===== src/rtl/gray_count_source_if.sv =====
// Bundle of the button/switch inputs and the counter outputs of
// gray_count_source. The slave side is the counter block itself; the master
// side is whatever drives the raw board inputs and consumes the code.
interface gray_count_source_if;
    logic       button;
    logic       dir;
    logic       auto_en;
    logic [7:0] gray_out;
    logic [7:0] bin_out;
    logic       step_pulse;

    modport master (
        output button, dir, auto_en,
        input  gray_out, bin_out, step_pulse
    );

    modport slave (
        input  button, dir, auto_en,
        output gray_out, bin_out, step_pulse
    );
endinterface


===== src/rtl/gray_count_source.sv =====
// Gray-code counter source for the four-digit LED driver.
// Raw button/dir/auto_en are synchronised, the button is debounced by a
// four-state FSM, and each accepted press (or automatic tick) steps an 8-bit
// binary counter up or down. The counter is presented Gray-encoded and
// registered, one cycle behind the binary value.
module gray_count_source #(
    parameter logic [19:0] DEBOUNCE_CYCLES = 20'd1000000,
    parameter logic [25:0] AUTO_PERIOD     = 26'd50000000
) (
    input  logic                clock,
    input  logic                reset,
    gray_count_source_if.slave  bus
);

    typedef enum logic [1:0] {
        IDLE        = 2'd0,
        ARM_PRESS   = 2'd1,
        HELD        = 2'd2,
        ARM_RELEASE = 2'd3
    } db_state_t;

    logic        r_btn_s1, r_btn_s2;
    logic        r_dir_s1, r_dir_s2;
    logic        r_auto_s1, r_auto_s2;

    db_state_t   r_state, w_state_nxt;
    logic [19:0] r_db_cnt, w_db_cnt_nxt;
    logic        w_press;
    logic        r_press_evt;

    logic [25:0] r_auto_cnt;
    logic        w_auto_tick;

    logic        w_step_req;
    logic        r_step;
    logic [7:0]  r_bin;
    logic [7:0]  r_gray;

    // Two-flop synchronisers for the three asynchronous board inputs
    always_ff @(posedge clock or negedge reset) begin
        if (!reset) begin
            r_btn_s1  <= 1'b0;
            r_btn_s2  <= 1'b0;
            r_dir_s1  <= 1'b0;
            r_dir_s2  <= 1'b0;
            r_auto_s1 <= 1'b0;
            r_auto_s2 <= 1'b0;
        end else begin
            r_btn_s1  <= bus.button;
            r_btn_s2  <= r_btn_s1;
            r_dir_s1  <= bus.dir;
            r_dir_s2  <= r_dir_s1;
            r_auto_s1 <= bus.auto_en;
            r_auto_s2 <= r_auto_s1;
        end
    end

    // Debounce state register; the press event is registered so it lands
    // exactly on the cycle the FSM enters HELD
    always_ff @(posedge clock or negedge reset) begin
        if (!reset) begin
            r_state     <= IDLE;
            r_db_cnt    <= '0;
            r_press_evt <= 1'b0;
        end else begin
            r_state     <= w_state_nxt;
            r_db_cnt    <= w_db_cnt_nxt;
            r_press_evt <= w_press;
        end
    end

    // Debounce next-state: stability counter restarts on every state change
    always_comb begin
        w_state_nxt  = r_state;
        w_db_cnt_nxt = '0;
        w_press      = 1'b0;
        case (r_state)
            IDLE: begin
                if (r_btn_s2) w_state_nxt = ARM_PRESS;
            end
            ARM_PRESS: begin
                if (!r_btn_s2) begin
                    w_state_nxt = IDLE;
                end else if (r_db_cnt == DEBOUNCE_CYCLES - 20'd1) begin
                    w_state_nxt = HELD;
                    w_press     = 1'b1;
                end else begin
                    w_db_cnt_nxt = r_db_cnt + 20'd1;
                end
            end
            HELD: begin
                if (!r_btn_s2) w_state_nxt = ARM_RELEASE;
            end
            ARM_RELEASE: begin
                if (r_btn_s2) begin
                    w_state_nxt = HELD;
                end else if (r_db_cnt == DEBOUNCE_CYCLES - 20'd1) begin
                    w_state_nxt = IDLE;
                end else begin
                    w_db_cnt_nxt = r_db_cnt + 20'd1;
                end
            end
            default: w_state_nxt = IDLE;
        endcase
    end

    assign w_auto_tick = r_auto_s2 && (r_auto_cnt == AUTO_PERIOD - 26'd1);
    assign w_step_req  = r_press_evt | w_auto_tick;

    // Free-running auto-step timer, parked at zero while auto mode is off
    always_ff @(posedge clock or negedge reset) begin
        if (!reset) begin
            r_auto_cnt <= '0;
        end else if (!r_auto_s2 || w_auto_tick) begin
            r_auto_cnt <= '0;
        end else begin
            r_auto_cnt <= r_auto_cnt + 26'd1;
        end
    end

    // Step strobe, up/down counter (8-bit wrap) and registered Gray encoding
    always_ff @(posedge clock or negedge reset) begin
        if (!reset) begin
            r_step <= 1'b0;
            r_bin  <= '0;
            r_gray <= '0;
        end else begin
            r_step <= w_step_req;
            if (r_step) begin
                r_bin <= r_dir_s2 ? (r_bin + 8'd1) : (r_bin - 8'd1);
            end
            r_gray <= r_bin ^ (r_bin >> 1);
        end
    end

    assign bus.step_pulse = r_step;
    assign bus.bin_out    = r_bin;
    assign bus.gray_out   = r_gray;

endmodule


===== src/flat_wrapper.sv =====
// flat-port wrapper written by rule: the top's interface ports become plain ports
module gray_count_source_flat 
#(
    parameter logic [19:0] DEBOUNCE_CYCLES = 20'd1000000,
    parameter logic [25:0] AUTO_PERIOD     = 26'd50000000
)
  (clock, reset, bus_button, bus_dir, bus_auto_en, bus_gray_out, bus_bin_out, bus_step_pulse);
  gray_count_source_if bus_i ();
  input  logic clock;
  input  logic reset;
  input wire logic [$bits(bus_i.button)-1:0] bus_button;
  input wire logic [$bits(bus_i.dir)-1:0] bus_dir;
  input wire logic [$bits(bus_i.auto_en)-1:0] bus_auto_en;
  output wire logic [$bits(bus_i.gray_out)-1:0] bus_gray_out;
  output wire logic [$bits(bus_i.bin_out)-1:0] bus_bin_out;
  output wire logic [$bits(bus_i.step_pulse)-1:0] bus_step_pulse;
  assign bus_i.button = bus_button;
  assign bus_i.dir = bus_dir;
  assign bus_i.auto_en = bus_auto_en;
  assign bus_gray_out = bus_i.gray_out;
  assign bus_bin_out = bus_i.bin_out;
  assign bus_step_pulse = bus_i.step_pulse;
  gray_count_source #(.DEBOUNCE_CYCLES(DEBOUNCE_CYCLES), .AUTO_PERIOD(AUTO_PERIOD)) u_core (.clock(clock), .reset(reset), .bus(bus_i));
endmodule

===== config.mk =====
export PLATFORM = asap7
export DESIGN_NAME = gray_count_source_flat
export DESIGN_NICKNAME = d
export VERILOG_FILES = /design/src/rtl/gray_count_source_if.sv /design/src/rtl/gray_count_source.sv /design/src/flat_wrapper.sv
export SDC_FILE = /design/constraint.sdc
export NUM_CORES = 1
export LEC_CHECK = 0
export CORE_MARGIN = 1.2
export CORE_UTILIZATION = 50
export CORNER = BC
export CTS_CLUSTER_SIZE = 28
export DETAILED_ROUTE_END_ITERATION = 8
export DONT_BUFFER_PORTS = 1
export PLACE_DENSITY = 0.67
export SYNTH_ARGS = -nofsm -noshare
export SYNTH_HDL_FRONTEND = slang
export SYNTH_SLANG_ARGS = --single-unit

===== constraint.sdc =====
# times in ps, capacitances in fF
create_clock -name clock -period 467 [get_ports clock]
set_input_delay 93.4 -clock clock [delete_from_list [all_inputs] [get_ports clock]]
set_output_delay 93.4 -clock clock [all_outputs]
set_load 3 [all_outputs]

===== asap7_excerpts/config.mk =====
# From asap7/config.mk (excerpt)
# A value set with ?= is a default, which the design's own settings replace.
export DONT_USE_CELLS          = *x1p*_ASAP7* *xp*_ASAP7*
export DONT_USE_CELLS          += SDF* ICG*
export PLACE_DENSITY ?= 0.60
export MIN_ROUTING_LAYER       ?= M2
export MIN_CLK_ROUTING_LAYER   ?= M4
export MAX_ROUTING_LAYER       ?= M7

===== asap7_excerpts/tech.lef =====
# From asap7/lef/asap7_tech_1x_201209.lef (excerpt)
LAYER M2
  TYPE ROUTING ;
  DIRECTION HORIZONTAL ;
  WIDTH 0.018 ;
  PITCH 0.045 0.036 ;
END M2
LAYER M3
  TYPE ROUTING ;
  DIRECTION VERTICAL ;
  PITCH 0.036 ;
  WIDTH 0.018 ;
END M3
LAYER M4
  TYPE ROUTING ;
  DIRECTION HORIZONTAL ;
  PITCH 0.048 ;
  WIDTH 0.024 ;
END M4
LAYER M5
  TYPE ROUTING ;
  DIRECTION VERTICAL ;
  PITCH 0.048 ;
  WIDTH 0.024 ;
END M5
LAYER M6
  TYPE ROUTING ;
  DIRECTION HORIZONTAL ;
  PITCH 0.064 ;
  WIDTH 0.032 ;
END M6
LAYER M7
  TYPE ROUTING ;
  DIRECTION VERTICAL ;
  PITCH 0.064 ;
  WIDTH 0.032 ;
  TYPE ROUTING ;
  DIRECTION VERTICAL ;
END M7
# From asap7/lef/asap7sc7p5t_28_R_1x_220121a.lef (excerpt)
SITE asap7sc7p5t
  CLASS CORE ;
  SIZE 0.054 BY 0.270 ;
END asap7sc7p5t

===== asap7_excerpts/setRC.tcl =====
# From asap7/setRC.tcl (excerpt)
# Resistance in kohm and capacitance in fF, per um of wire. Final timing uses extracted values instead.
set_layer_rc -layer M2 -resistance 4.62311E-02 -capacitance 1.84542E-01
set_layer_rc -layer M3 -resistance 3.63251E-02 -capacitance 1.53955E-01
set_layer_rc -layer M4 -resistance 2.03083E-02 -capacitance 1.89434E-01
set_layer_rc -layer M5 -resistance 1.93005E-02 -capacitance 1.71593E-01
set_layer_rc -layer M6 -resistance 1.18619E-02 -capacitance 1.76146E-01
set_layer_rc -layer M7 -resistance 1.25311E-02 -capacitance 1.47030E-01
set_wire_rc -signal -resistance 3.23151E-02 -capacitance 1.73323E-01
set_wire_rc -clock -resistance 5.13971E-02 -capacitance 1.44549E-01

===== asap7_excerpts/cells.lib =====
/* An excerpt, not the whole library; the values are those that the flow read. It holds, for a
   selection of cell families, the type with the most total area after synthesis of the first run.
   Some cells of the worst setup path after synthesis of the first run are included. Delay tables
   are given for some arcs of that path. Further tables are examples, with their first few index
   points only. All files have the units and conditions of the first. Other cells, attributes and
   tables are omitted. */
/* asap7/lib/NLDM/asap7sc7p5t_INVBUF_RVT_FF_nldm_220122.lib.gz */
library (asap7sc7p5t_INVBUF_RVT_FF_nldm_211120) {
  delay_model : table_lookup;
  capacitive_load_unit (1,ff);
  leakage_power_unit : "1pW";
  time_unit : "1ps";
  voltage_unit : "1V";
  nom_temperature : 0;
  nom_voltage : 0.77;
  operating_conditions (PVT_0P77V_0C) {
    process : 1;
    temperature : 0;
    voltage : 0.77;
  }
  lu_table_template (delay_template_7x7_x1) {
    variable_1 : input_net_transition;
    variable_2 : total_output_net_capacitance;
  }
  cell (BUFx2_ASAP7_75t_R) {
    area : 0.0729;
    pin (Y) {
      direction : output;
      function : "A";
      max_capacitance : 92.16;
      timing () {
        related_pin : "A";
        timing_sense : positive_unate;
        timing_type : combinational;
        cell_fall (delay_template_7x7_x1) {
          index_1 ("5, 10, 20, 40, 80, 160, 320");
          index_2 ("1.44, 2.88, 5.76, 11.52, 23.04, 46.08, 92.16");
          values ( \
            "13.3951, 15.6055, 19.421, 26.363, 39.8217, 66.6058, 120.096", \
            "15.033, 17.2451, 21.0313, 27.9712, 41.4448, 68.2199, 121.71", \
            "18.1586, 20.3794, 24.1683, 31.066, 44.5322, 71.325, 124.821", \
            "22.9131, 25.2633, 29.1814, 36.1697, 49.6531, 76.4239, 129.922", \
            "29.5341, 32.0679, 36.0939, 43.2757, 56.7233, 83.4518, 136.725", \
            "38.7051, 41.5085, 45.8997, 53.2235, 66.7106, 93.3994, 146.873", \
            "51.8613, 55.0698, 59.9474, 67.7138, 81.4166, 108.192, 161.789" \
          );
        }
      }
    }
    pin (A) {
      direction : input;
      capacitance : 0.577042;
    }
  }
}
/* asap7/lib/NLDM/asap7sc7p5t_SIMPLE_RVT_FF_nldm_211120.lib.gz */
library (asap7sc7p5t_SIMPLE_RVT_FF_nldm_250407) {
  lu_table_template (delay_template_7x7) {
    variable_1 : input_net_transition;
    variable_2 : total_output_net_capacitance;
  }
  power_lut_template (power_template_7x7) {
    variable_1 : input_transition_time;
    variable_2 : total_output_net_capacitance;
  }
  cell (AND3x1_ASAP7_75t_R) {
    area : 0.08748;
    cell_leakage_power : 64.4823;
    leakage_power () {
      value : 64.4823;
    }
    pin (Y) {
      direction : output;
      function : "(A * B * C)";
      max_capacitance : 46.08;
      internal_power () {
        related_pin : "C";
        rise_power (power_template_7x7) {
          index_1 ("5, 10");
          index_2 ("0.72, 1.44");
          values ( \
            "0.362125, 0.371959", \
            "0.351447, 0.361175" \
          );
        }
      }
    }
    pin (A) {
      direction : input;
      capacitance : 0.653322;
    }
    pin (B) {
      direction : input;
      capacitance : 0.612447;
    }
    pin (C) {
      direction : input;
      capacitance : 0.645417;
    }
  }
  cell (NAND2x1_ASAP7_75t_R) {
    area : 0.08748;
    cell_leakage_power : 73.0228;
    leakage_power () {
      value : 73.0228;
    }
    pin (Y) {
      direction : output;
      function : "(!A) + (!B)";
      max_capacitance : 46.08;
    }
    pin (A) {
      direction : input;
      capacitance : 1.07898;
    }
    pin (B) {
      direction : input;
      capacitance : 1.08055;
    }
  }
  cell (OR3x1_ASAP7_75t_R) {
    area : 0.08748;
    pin (Y) {
      direction : output;
      function : "(A) + (B) + (C)";
      max_capacitance : 46.08;
      timing () {
        related_pin : "B";
        timing_sense : positive_unate;
        timing_type : combinational;
        cell_fall (delay_template_7x7) {
          index_1 ("5, 10, 20, 40, 80, 160, 320");
          index_2 ("0.72, 1.44, 2.88, 5.76, 11.52, 23.04, 46.08");
          values ( \
            "19.2169, 21.7814, 26.0397, 33.4254, 47.1044, 73.8192, 127.044", \
            "20.2748, 22.8326, 27.0857, 34.4821, 48.1633, 74.8882, 128.115", \
            "22.4748, 25.0305, 29.2927, 36.6892, 50.3726, 77.0935, 130.352", \
            "25.9875, 28.6273, 33.0291, 40.5594, 54.3197, 81.0686, 134.302", \
            "31.447, 34.216, 38.7115, 46.3394, 60.2711, 87.1582, 140.417", \
            "40.3625, 43.3191, 47.9924, 55.8124, 69.782, 96.7108, 150.181", \
            "54.7927, 58.0733, 63.2417, 71.4313, 85.6963, 112.686, 165.906" \
          );
        }
      }
    }
    pin (A) {
      direction : input;
      capacitance : 0.653695;
    }
    pin (B) {
      direction : input;
      capacitance : 0.613187;
    }
    pin (C) {
      direction : input;
      capacitance : 0.646268;
    }
  }
  cell (XOR2x2_ASAP7_75t_R) {
    area : 0.16038;
    cell_leakage_power : 157.72;
    leakage_power () {
      value : 157.72;
    }
    pin (Y) {
      direction : output;
      function : "(A * !B) + (!A * B)";
      max_capacitance : 92.16;
    }
    pin (A) {
      direction : input;
      capacitance : 0.995826;
    }
    pin (B) {
      direction : input;
      capacitance : 1.08174;
    }
  }
}
/* asap7/lib/NLDM/asap7sc7p5t_SEQ_RVT_FF_nldm_220123.lib */
library (asap7sc7p5t_SEQ_RVT_FF_nldm_220123) {
  lu_table_template (delay_template_7x7) {
    variable_1 : input_net_transition;
    variable_2 : total_output_net_capacitance;
  }
  power_lut_template (passive_power_template_7x1) {
    variable_1 : input_transition_time;
  }
  cell (DFFASRHQNx1_ASAP7_75t_R) {
    area : 0.37908;
    leakage_power () {
      value : 190.671;
    }
    pin (QN) {
      direction : output;
      function : "IQN";
      max_capacitance : 46.08;
      timing () {
        related_pin : "CLK";
        timing_sense : non_unate;
        timing_type : rising_edge;
        cell_fall (delay_template_7x7) {
          index_1 ("5, 10, 20, 40, 80, 160, 320");
          index_2 ("0.72, 1.44, 2.88, 5.76, 11.52, 23.04, 46.08");
          values ( \
            "36.5224, 40.4407, 46.7566, 56.3899, 71.9257, 99.6584, 153.253", \
            "38.0546, 41.9779, 48.2945, 57.9249, 73.4601, 101.169, 154.744", \
            "40.8568, 44.7739, 51.0991, 60.73, 76.2625, 103.966, 157.508", \
            "45.0069, 48.9207, 55.2367, 64.8754, 80.4174, 108.155, 161.747", \
            "50.5199, 54.4289, 60.7485, 70.3828, 85.9414, 113.695, 167.257", \
            "57.7569, 61.6462, 67.9493, 77.5765, 93.1119, 120.851, 174.49", \
            "66.8251, 70.6945, 76.9778, 86.5942, 102.135, 129.85, 183.41" \
          );
        }
      }
    }
    pin (CLK) {
      direction : input;
      capacitance : 0.503152;
      internal_power () {
        when : "(!D * !RESETN * !SETN * !QN)";
        rise_power (passive_power_template_7x1) {
          index_1 ("5, 10, 20");
          values ( \
            "0.3345, 0.32966, 0.324972" \
          );
        }
      }
    }
    pin (D) {
      direction : input;
      capacitance : 0.623429;
    }
    pin (RESETN) {
      direction : input;
      capacitance : 0.802909;
    }
    pin (SETN) {
      direction : input;
      capacitance : 1.16446;
    }
    ff (IQN,IQNN) {
      clear : "!SETN";
      clocked_on : "CLK";
      next_state : "!D";
      preset : "!RESETN";
    }
  }
}

Use of the excerpt's cells after synthesis of the first run
{"lib_cell": "DFFASRHQNx1", "n": 72, "total_area_um2": 27.294}
{"lib_cell": "AND3x1", "n": 34, "total_area_um2": 2.974}
{"lib_cell": "XOR2x2", "n": 18, "total_area_um2": 2.887}
{"lib_cell": "NAND2x1", "n": 28, "total_area_um2": 2.449}
{"lib_cell": "OR3x1", "n": 22, "total_area_um2": 1.925}
{"lib_cell": "BUFx2", "n": 11, "total_area_um2": 0.802}
{"lib_cell": "other types (21)", "n": 127, "total_area_um2": 11.533}
{"lib_cell": "total", "n": 312, "total_area_um2": 49.864}

Worst setup path after synthesis of the first run, arc by arc
OpenSTA, ideal clock, no wires.
{"block": "synth_launch", "path_kind": "reg-to-reg", "launch_clk_at_ps": 0.0}
{"lib_cell": "DFFASRHQNx1", "pins": "CLK -> QN", "edge_in_out": "rise -> fall", "in_slew_ps": 0.0, "output_load_fF": 3.94, "arc_delay_ps": 48.8, "t_out_ps": 48.8}
{"lib_cell": "OR5x2", "pins": "E -> Y", "edge_in_out": "fall -> fall", "in_slew_ps": 31.9, "output_load_fF": 4.68, "arc_delay_ps": 49.7, "t_out_ps": 98.4}
{"lib_cell": "OR4x1", "pins": "B -> Y", "edge_in_out": "fall -> fall", "in_slew_ps": 22.8, "output_load_fF": 0.58, "arc_delay_ps": 26.8, "t_out_ps": 125.2}
{"lib_cell": "BUFx2", "pins": "A -> Y", "edge_in_out": "fall -> fall", "in_slew_ps": 9.5, "output_load_fF": 6.55, "arc_delay_ps": 21.8, "t_out_ps": 147.1}
{"lib_cell": "OR3x1", "pins": "B -> Y", "edge_in_out": "fall -> fall", "in_slew_ps": 19.2, "output_load_fF": 0.58, "arc_delay_ps": 21.8, "t_out_ps": 168.9}
{"lib_cell": "BUFx2", "pins": "A -> Y", "edge_in_out": "fall -> fall", "in_slew_ps": 8.0, "output_load_fF": 7.70, "arc_delay_ps": 22.7, "t_out_ps": 191.6}
{"lib_cell": "XOR2x2", "pins": "B -> Y", "edge_in_out": "fall -> rise", "in_slew_ps": 22.0, "output_load_fF": 0.58, "arc_delay_ps": 27.2, "t_out_ps": 218.8}
{"lib_cell": "AND2x2", "pins": "B -> Y", "edge_in_out": "rise -> rise", "in_slew_ps": 6.8, "output_load_fF": 0.62, "arc_delay_ps": 13.7, "t_out_ps": 232.4}
{"block": "synth_capture", "t_arrival_ps": 232.4, "required_ps": 452.4, "path_slack_ps": 219.9}

==> impl_metrics.json, run 1 <==
{
  "status": "complete, no violations",
  "hp-class": "in -> async",
  "cts_inserted_buffers": 9,
  "worst_slack_ps": 199,
  "area_growth_pct": 11.3,
  "cp_cell_sequence": "OR5x2 -> OR4x1 -> OR3x1 -> XOR2x2 -> AND2x2",
  "dr_total_vias": 2915,
  "fmax_mhz": 3740,
  "drt-wirelength-per-cell_um": 1.53,
  "gp_congestion": 0.533,
  "use_m3": 0.117,
  "die_w_um": 12.4,
  "ir_worst_vdd_uv": 2180,
  "synth_xor_area_frac": 0.0804,
  "maxCapViolCount": 0,
  "drt-pass1-iter-count": 4,
  "dp_slack_ps": 206,
  "clockRootBuffer": "BUFx2",
  "drt-initial-drc-count": 85,
  "switching_power_mw": 0.0943,
  "row_count": 36,
  "worst-slew-pin-transition_ps": 68.1,
  "gr-usage-m2": 0.140,
  "grt_overflow": 0,
  "critical_path_class": "reg -> reg",
  "final-setup-viol-count": 0,
  "swShare": 0.326,
  "synthAdderAreaFrac": 0.00409,
  "cts_tree": "built",
  "wl_m3_um": 343,
  "cp-start-kind": "flop",
  "slowest_delay_ps": 57,
  "cp_slowest_cell": "DFFASRHQNx1",
  "end_kind": "flop",
  "worstPathMaxFanout": 10,
  "grt_pass1_vias": 2712,
  "start_util": 0.516,
  "grt_max_degree": 73,
  "synth_cells": 312,
  "num_io_pins": 22,
  "ys_types": 27,
  "maxSlewViolCount": 0,
  "cts_sinks": 72,
  "combPwrFrac": 0.048,
  "synth_compound_area_frac": 0.0594,
  "postCtsSetupRepairBufs": 0,
  "cp_data_arrival_time_ps": 301,
  "insertedDiodeCount": 0,
  "busiest_layer": "M2",
  "timing.final.crit_share": 0.573,
  "max-slew-margin-rel": 0.787,
  "crit_family": "simple AND/OR/NAND/NOR gates",
  "crit_required_ps": 500,
  "insertion_delay_ps": 47,
  "ys_seq_area_frac": 0.547,
  "m2Wirelength_um": 290,
  "syn-cell-area_um2": 49.9,
  "htree_levels": 3,
  "post_synth.cell_area_avg_um2": 0.160,
  "drive_above_1_share": 0.197,
  "p_leak_nw": 23.2,
  "p_total_mw": 0.290,
  "grt_pass1_wl_um": 1220,
  "power_frac_seq": 0.471,
  "port_buffers": 0,
  "final_cell_mix": "DFFASRHQNx1, TIEHIx1, INVx1, AND3x1, NAND2x1",
  "dieArea_um2": 153,
  "cts_max_path_buffers": 2,
  "fin_crit_ps": 268,
  "design.core.area_um2": 96.6,
  "clkPwrFrac": 0.481,
  "path_clk_slew_ps": 26,
  "holdWs_ps": 26.4,
  "use_m4": 0.0186,
  "hpwlAfterDp_um": 491,
  "wl_um": 701,
  "finalHoldViolations": 0,
  "power_density_mw_per_mm2": 5220,
  "timing.setup.tns_ps": 0,
  "drc": 0,
  "via_per_inst": 6.36,
  "yosys.area_share.simple": 0.257,
  "finalNetCount": 387,
  "p_int_mw": 0.195,
  "cp_num_buf_inv": 0,
  "fin_skew_ps": 4.69,
  "track_usage": 0.0599,
  "ant_nets": 0,
  "ys_warn_count": 1,
  "ys_seq_elements": 72,
  "postCtsHoldBufs": 0,
  "wl_m4_um": 52,
  "rsz0062_at_grt": "no",
  "synth_comb_area_leader": "simple AND/OR/NAND/NOR gates",
  "die_y_um": 12.4,
  "cts_resized": 0
}
[routing by layer]
metal / up-vias / part of all wire
M7: - / 0
M6: 0 / 0
M5: 0 / 0.020
M4: 15 / 0.074
M3: 106 / 0.49
M2: 1688 / 0.41
M1: 1106 / -
[registers in the layout, indices dropped and copies added, names as in the netlist]
register,flops
u_core.bus.bin_out,8
u_core.r_dir_s1,1
u_core.r_db_cnt,20
u_core.bus.step_pulse,1
u_core.r_dir_s2,1
u_core.r_auto_s1,1
u_core.r_btn_s2,1
u_core.r_btn_s1,1
u_core.r_auto_cnt,26
u_core.bus.gray_out,8
u_core.r_state,2
u_core.r_press_evt,1
u_core.r_auto_s2,1
[cells by family after synthesis]
| kind of cell | after synthesis |
|---|---|
| simple gates | 139 |
| flops | 72 |
| buf+inv | 47 |
| compound gates | 27 |
| xor+xnor | 25 |
| fa+ha+maj | 1 |
| other cells | 1 |
[metrics by stage]
| stage | instance area, um2 | std cells | utilization |
|---|---|---|---|
| finish | 55.5 | 458 | 0.575 |
| global route | 55.5 | 458 | 0.575 |
| CTS | 55.5 | 458 | 0.575 |
| detailed placement | 54.0 | 442 | 0.559 |
| global placement | 54.0 | 442 | 0.559 |
| floorplan | 53.0 | 383 | - |
[power groups by stage]
stage          clock network (mW)  registers [mW]  logic, mW
2_1_floorplan                   0           0.140     0.0144
3_3_place_gp                    0           0.141     0.0137
3_5_place_dp                    0           0.141     0.0138
4_1_cts                     0.142           0.136     0.0138
5_1_grt                     0.150           0.137     0.0150
6_report                    0.139           0.136     0.0140
[layout make-up]
cell class | count | area, um2
clock buffers | 12 | 1.14
well taps | 72 | 2.10
clock inverters | 4 | 0.321
tie cells | 72 | 3.15
inverters | 34 | 1.49
flip-flops and latches | 72 | 27.3
multi-input cells | 192 | 20.0
fillers | 515 | 41.1
[path summary, 6_finish.rpt]
kind,start,end,slack (ps),depth (start not counted)
worst min register to register,u_core.r_auto_s1,u_core.r_auto_s2,29,1
max in group asynchronous,reset,u_core.r_auto_cnt[21],415,0
worst max-delay path,u_core.r_auto_cnt[0],u_core.r_auto_cnt[19],199,5
worst max register to register,u_core.r_auto_cnt[0],u_core.r_auto_cnt[19],199,5
worst min-delay path,reset,u_core.r_auto_cnt[8],26,0
min in group clock,u_core.r_auto_s1,u_core.r_auto_s2,29,1
[Yosys cell counts, drive strengths merged]
master,instances,area [um2]
DFFASRHQN,72,27.3
AND3,34,2.97
INV,34,1.49
NAND2,28,2.45
OR3,23,2.03
XOR2,18,2.89
OAI21,14,1.63
BUF,13,1.04
OR2,13,1.14
OR4,13,1.33
AND2,12,1.11
OR5,8,0.948
XNOR2,7,1.12
AO21,5,0.437
OA211,5,0.583
AND4,4,0.408
OA21,3,0.306
NOR2,2,0.175
AND5,1,0.117
FA,1,0.204
NOR3,1,0.160
TIEHI,1,0.0437
Power figures use the tool's default switching activity.
==> run 2: changes to the inputs <==
==> constraint.sdc (replaced) <==
# times in ps, capacitances in fF
create_clock -name clock -period 260 [get_ports clock]
set_input_delay 52 -clock clock [delete_from_list [all_inputs] [get_ports clock]]
set_output_delay 52 -clock clock [all_outputs]
set_load 3 [all_outputs]
==> run 2 against run 1 <==
Sequential share of layout area is 0.81 points lower. Combinational power grew to 2.8 times the previous value. Global-route usage is 0.13 points higher. First-iteration DRC count is 19% higher. Critical path type unchanged. Largest cell class unchanged.
==> impl_metrics.json, run 2 (synthesized netlist as in run 1, its figures left out) <==
{
  "status": "complete, no violations",
  "drt-pass1-iter-count": 3,
  "worstPathMaxFanout": 9,
  "final-setup-viol-count": 0,
  "grt_overflow": 0,
  "cp_data_arrival_time_ps": 284,
  "r2r-end": "u_core.r_auto_cnt[19]",
  "regMostFlops": "u_core.r_auto_cnt",
  "clockRootBuffer": "BUFx2",
  "max-slew-margin-rel": 0.257,
  "cts_max_path_buffers": 2,
  "drive_above_1_share": 0.225,
  "finalHoldViolations": 0,
  "timing.setup.tns_ps": 0,
  "cts_sinks": 72,
  "path_clk_slew_ps": 30,
  "finalNetCount": 402,
  "drt-wirelength-per-cell_um": 1.51,
  "track_usage": 0.0612,
  "grt_pass1_wl_um": 1240,
  "ant_nets": 0,
  "reg_top3": "u_core.r_auto_cnt (26), u_core.r_db_cnt (20)",
  "ir_worst_vdd_uv": 2740,
  "port_buffers": 0,
  "timing.final.crit_share": 0.967,
  "largest_reg_flops": 26,
  "design.core.area_um2": 96.6,
  "fin_crit_ps": 251,
  "grt_max_degree": 73,
  "min_delay_worst_endpoint": "u_core.r_dir_s1",
  "num_io_pins": 22,
  "p_leak_nw": 24.2,
  "final_core_util": 0.584,
  "r2r-start": "u_core.r_auto_cnt[3]",
  "hold_depth": 2,
  "fmax_mhz": 3980,
  "cp-start-kind": "flop",
  "drc": 0,
  "crit_required_ps": 293,
  "row_count": 36,
  "nFillCells": 529,
  "drt-initial-drc-count": 101,
  "rsz0062_at_grt": "no",
  "insertedDiodeCount": 0,
  "grt_pass1_vias": 2762,
  "htree_levels": 3,
  "reg2regPathDepth": 5,
  "worst-slew-pin-transition_ps": 238,
  "critical_path_class": "reg -> reg",
  "end_kind": "flop",
  "dr_total_vias": 2970,
  "dieArea_um2": 153,
  "insertion_delay_ps": 47,
  "die_y_um": 12.4,
  "fin_skew_ps": 5.01,
  "die_w_um": 12.4,
  "final_cell_mix": "DFFASRHQNx1, TIEHIx1, INVx1, AND3x1, NAND2x1",
  "hp-class": "in -> reg",
  "cts_inserted_buffers": 9,
  "via_per_inst": 6.29,
  "cts_tree": "built",
  "power_density_mw_per_mm2": 8900,
  "start_util": 0.516,
  "maxCapViolCount": 0,
  "worstHoldStart": "bus_dir",
  "area_growth_pct": 13.2,
  "hpwlAfterDp_um": 494,
  "gp_congestion": 0.515,
  "maxSlewViolCount": 0,
  "wl_um": 712,
  "rrSetupSlack_ps": 9
}
## run 2: report_power, final
| group | internal, mW | total [mW] | switching (mW) |
|---|---|---|---|
| Sequential | 0.240 | 0.244 | 0.00319 |
| Combinational | 0.0109 | 0.0387 | 0.0277 |
| Clock | 0.0622 | 0.220 | 0.158 |
## run 2: metrics by stage
stage	total power, mW	area [um2]	worst slack [ps]	hold WS [ps]	cells
after global placement	0.279	54.7	19.3	31.0	450
after global routing	0.526	56.4	0.901	7.55	472
after CTS	0.506	56.4	9.82	0.950	471
after floorplan	0.278	53.0	12.9	30.8	383
after detailed placement	0.280	54.7	16.3	31.3	450
final	0.502	56.4	8.60	12.2	472
## run 2: how the worst max path moves through the flow
stage	from	to	slack [ps]	cells after the start
final	u_core.r_auto_cnt[3]	u_core.r_auto_cnt[19]	9	5
after global routing	u_core.r_auto_cnt[3]	u_core.r_auto_cnt[19]	0.9	5
after CTS	u_core.r_auto_cnt[3]	u_core.r_auto_cnt[19]	10	5
after detailed placement	u_core.r_auto_cnt[3]	u_core.r_auto_cnt[19]	16	5
after global placement	u_core.r_auto_cnt[3]	u_core.r_auto_cnt[19]	19	5
after floorplan	u_core.r_auto_cnt[0]	u_core.r_auto_cnt[19]	13	7
## run 2: cell type report
| cell class | count | area [um2] | area share |
|---|---|---|---|
| clock buffers | 9 | 0.656 | 0.0116 |
| clock inverters | 6 | 0.525 | 0.00930 |
| flip-flops and latches | 72 | 27.3 | 0.484 |
| repair buffers | 15 | 1.21 | 0.0214 |
| inverters | 34 | 1.49 | 0.0264 |
| well taps | 72 | 2.10 | 0.0372 |
| tie cells | 72 | 3.15 | 0.0558 |
| multi-input cells | 192 | 20.0 | 0.355 |
## run 2: worst max-delay path: stages (launching register included)
cell         delay, ps
DFFASRHQNx1         51
OR5x2               49
OR4x1               42
OR3x1               46
XOR2x2              33
AND2x2              14
## run 2: metal layers
metal | GRT usage | wire length (um)
M2 | 0.146 | 290
M3 | 0.117 | 349
M4 | 0.0194 | 56
M5 | 0.0200 | 15
M6 | 0 | 0
M7 | 0 | 0
## run 2: repair_timing
action	4_1_cts	5_1_grt
hold buffers	6	1
setup buffers	0	0
resized for setup	0	0
endpoints found under the setup margin	0	0
endpoints found under the hold margin	75	1
==> run 3: changes to the inputs <==
--- a/config.mk
+++ b/config.mk
@@ -6,12 +6,11 @@
 export NUM_CORES = 1
 export LEC_CHECK = 0
 export CORE_MARGIN = 1.2
-export CORE_UTILIZATION = 50
+export CORE_UTILIZATION = 30
 export CORNER = BC
-export CTS_CLUSTER_SIZE = 28
 export DETAILED_ROUTE_END_ITERATION = 8
 export DONT_BUFFER_PORTS = 1
-export PLACE_DENSITY = 0.67
+export PLACE_DENSITY = 0.45
 export SYNTH_ARGS = -nofsm -noshare
 export SYNTH_HDL_FRONTEND = slang
 export SYNTH_SLANG_ARGS = --single-unit
==> run 3 against run 2 <==
Non-clock buffer count rose by 3. First-iteration DRC count fell by 34%. Clock skew fell by 1.4 ps. Die area rose by 52%. Combinational power rose by 3%. Critical path depth rose by 1. Setup slack improved by 8.8 ps. Final area rose by 2.9%. Critical path type unchanged.
==> impl_metrics.json, run 3 (synthesized netlist as in run 1, its figures left out) <==
{
  "largest_reg_flops": 26,
  "cp_cell_sequence": "OR5x2 -> OR4x1 -> OR3x1 -> BUFx3 -> OAI21x1 -> AND3x1",
  "start_util": 0.307,
  "insertion_delay_ps": 48,
  "insertedDiodeCount": 0,
  "status": "complete, no violations",
  "row_count": 47,
  "clockRootBuffer": "BUFx4",
  "wl_um": 788,
  "slowest_delay_ps": 49,
  "cp_data_arrival_time_ps": 277,
  "nFillCells": 816,
  "finalNetCount": 405,
  "final_cell_mix": "DFFASRHQNx1, TIEHIx1, INVx1, AND3x1, NAND2x1",
  "die_w_um": 15.3,
  "cp-start-kind": "flop",
  "crit_family": "simple AND/OR/NAND/NOR gates",
  "worst-slew-pin-transition_ps": 252,
  "fin_skew_ps": 3.61,
  "worstPathMaxFanout": 8,
  "timing.final.crit_share": 0.933,
  "design.core.area_um2": 162,
  "die_y_um": 15.3,
  "maxSlewViolCount": 0,
  "track_usage": 0.0444,
  "via_per_inst": 5.96,
  "final-setup-viol-count": 0,
  "path_clk_slew_ps": 19,
  "dieArea_um2": 234,
  "ant_nets": 0,
  "r2r-start": "u_core.r_auto_cnt[3]",
  "area_growth_pct": 16.5,
  "cts_inserted_buffers": 9,
  "drive_above_1_share": 0.233,
  "drt-pass1-iter-count": 2,
  "maxCapViolCount": 0,
  "num_io_pins": 22,
  "grt_overflow": 0,
  "setup.worst_path.start": "u_core.r_auto_cnt[3]",
  "fmax_mhz": 4120,
  "fin_crit_ps": 243,
  "crit_required_ps": 294,
  "cts_sinks": 72,
  "max-slew-margin-rel": 0.213,
  "reg_top3": "u_core.r_auto_cnt (26), u_core.r_db_cnt (20)",
  "end_kind": "flop",
  "drt-initial-drc-count": 67,
  "cp_num_buf_inv": 1,
  "p_total_mw": 0.606,
  "cts_tree": "built",
  "dp_slack_ps": 19.6,
  "postCtsSetupRepairBufs": 0,
  "worst_slack_ps": 17.4,
  "grt_pass1_wl_um": 1310,
  "drt-wirelength-per-cell_um": 1.58,
  "gp_congestion": 0.524,
  "critical_path_class": "reg -> reg",
  "rsz0062_at_grt": "no",
  "timing.setup.tns_ps": 0,
  "grt_pass1_vias": 2787,
  "regMostFlops": "u_core.r_auto_cnt",
  "htree_levels": 3,
  "cts_max_path_buffers": 2,
  "grt_max_degree": 73,
  "hpwlAfterDp_um": 530,
  "cp_slowest_cell": "OR5x2",
  "ir_worst_vdd_uv": 2280,
  "dr_total_vias": 2968,
  "p_leak_nw": 25.5,
  "port_buffers": 0,
  "finalHoldViolations": 0,
  "drc": 0,
  "power_density_mw_per_mm2": 10400,
  "worstHoldStart": "bus_button",
  "hp-class": "in -> reg"
}
## run 3: per-layer routing
metal,vias to the layer above,track usage,share of wire,wire (um)
M1,1142,-,-,-
M2,1707,0.0977,0.42,331
M3,90,0.0858,0.48,382
M4,29,0.0131,0.055,43
M5,0,0.0220,0.039,31
M6,0,0,0,0
M7,-,0,0,0
## run 3: cell type report
cell class              instances  area (um2)  share of cell area
tie cells                      72        3.15              0.0542
multi-input cells             192        20.0               0.344
clock inverters                 4       0.379             0.00653
clock buffers                  12        1.56              0.0269
inverters                      34        1.49              0.0256
well taps                      94        2.74              0.0472
flip-flops and latches         72        27.3               0.470
repair buffers                 18        1.47              0.0254
## run 3: metrics by stage
stage,hold WS (ps),cells,cell area (um2),util
2_1_floorplan,30.8,383,53.0,-
3_3_place_gp,31.0,475,55.6,0.343
3_5_place_dp,31.3,475,55.6,0.343
4_1_cts,10.3,498,58.1,0.358
5_1_grt,8.68,498,58.1,0.358
6_report,12.8,498,58.1,0.358
## run 3: final timing paths
check                      cells past startpoint  slack (ps)                    end
setup reg to reg                               6          17  u_core.r_auto_cnt[23]
hold / removal                                 2          13        u_core.r_btn_s1
setup / recovery                               6          17  u_core.r_auto_cnt[23]
min in group asynchronous                      1          51  u_core.r_auto_cnt[14]
hold reg to reg                                1          31       u_core.r_auto_s2
max in group asynchronous                      1         158        u_core.r_btn_s1
## run 3: power by group
part	total [mW]	switching (mW)	internal (mW)
registers	0.244	0.00273	0.241
logic	0.0397	0.0284	0.0113
clock network	0.322	0.160	0.163
total	0.606	0.191	0.415
## run 3: what timing repair did
action,in CTS,in global routing
gates resized for setup,0,0
endpoints found under the hold margin,75,0
hold buffers,7,0
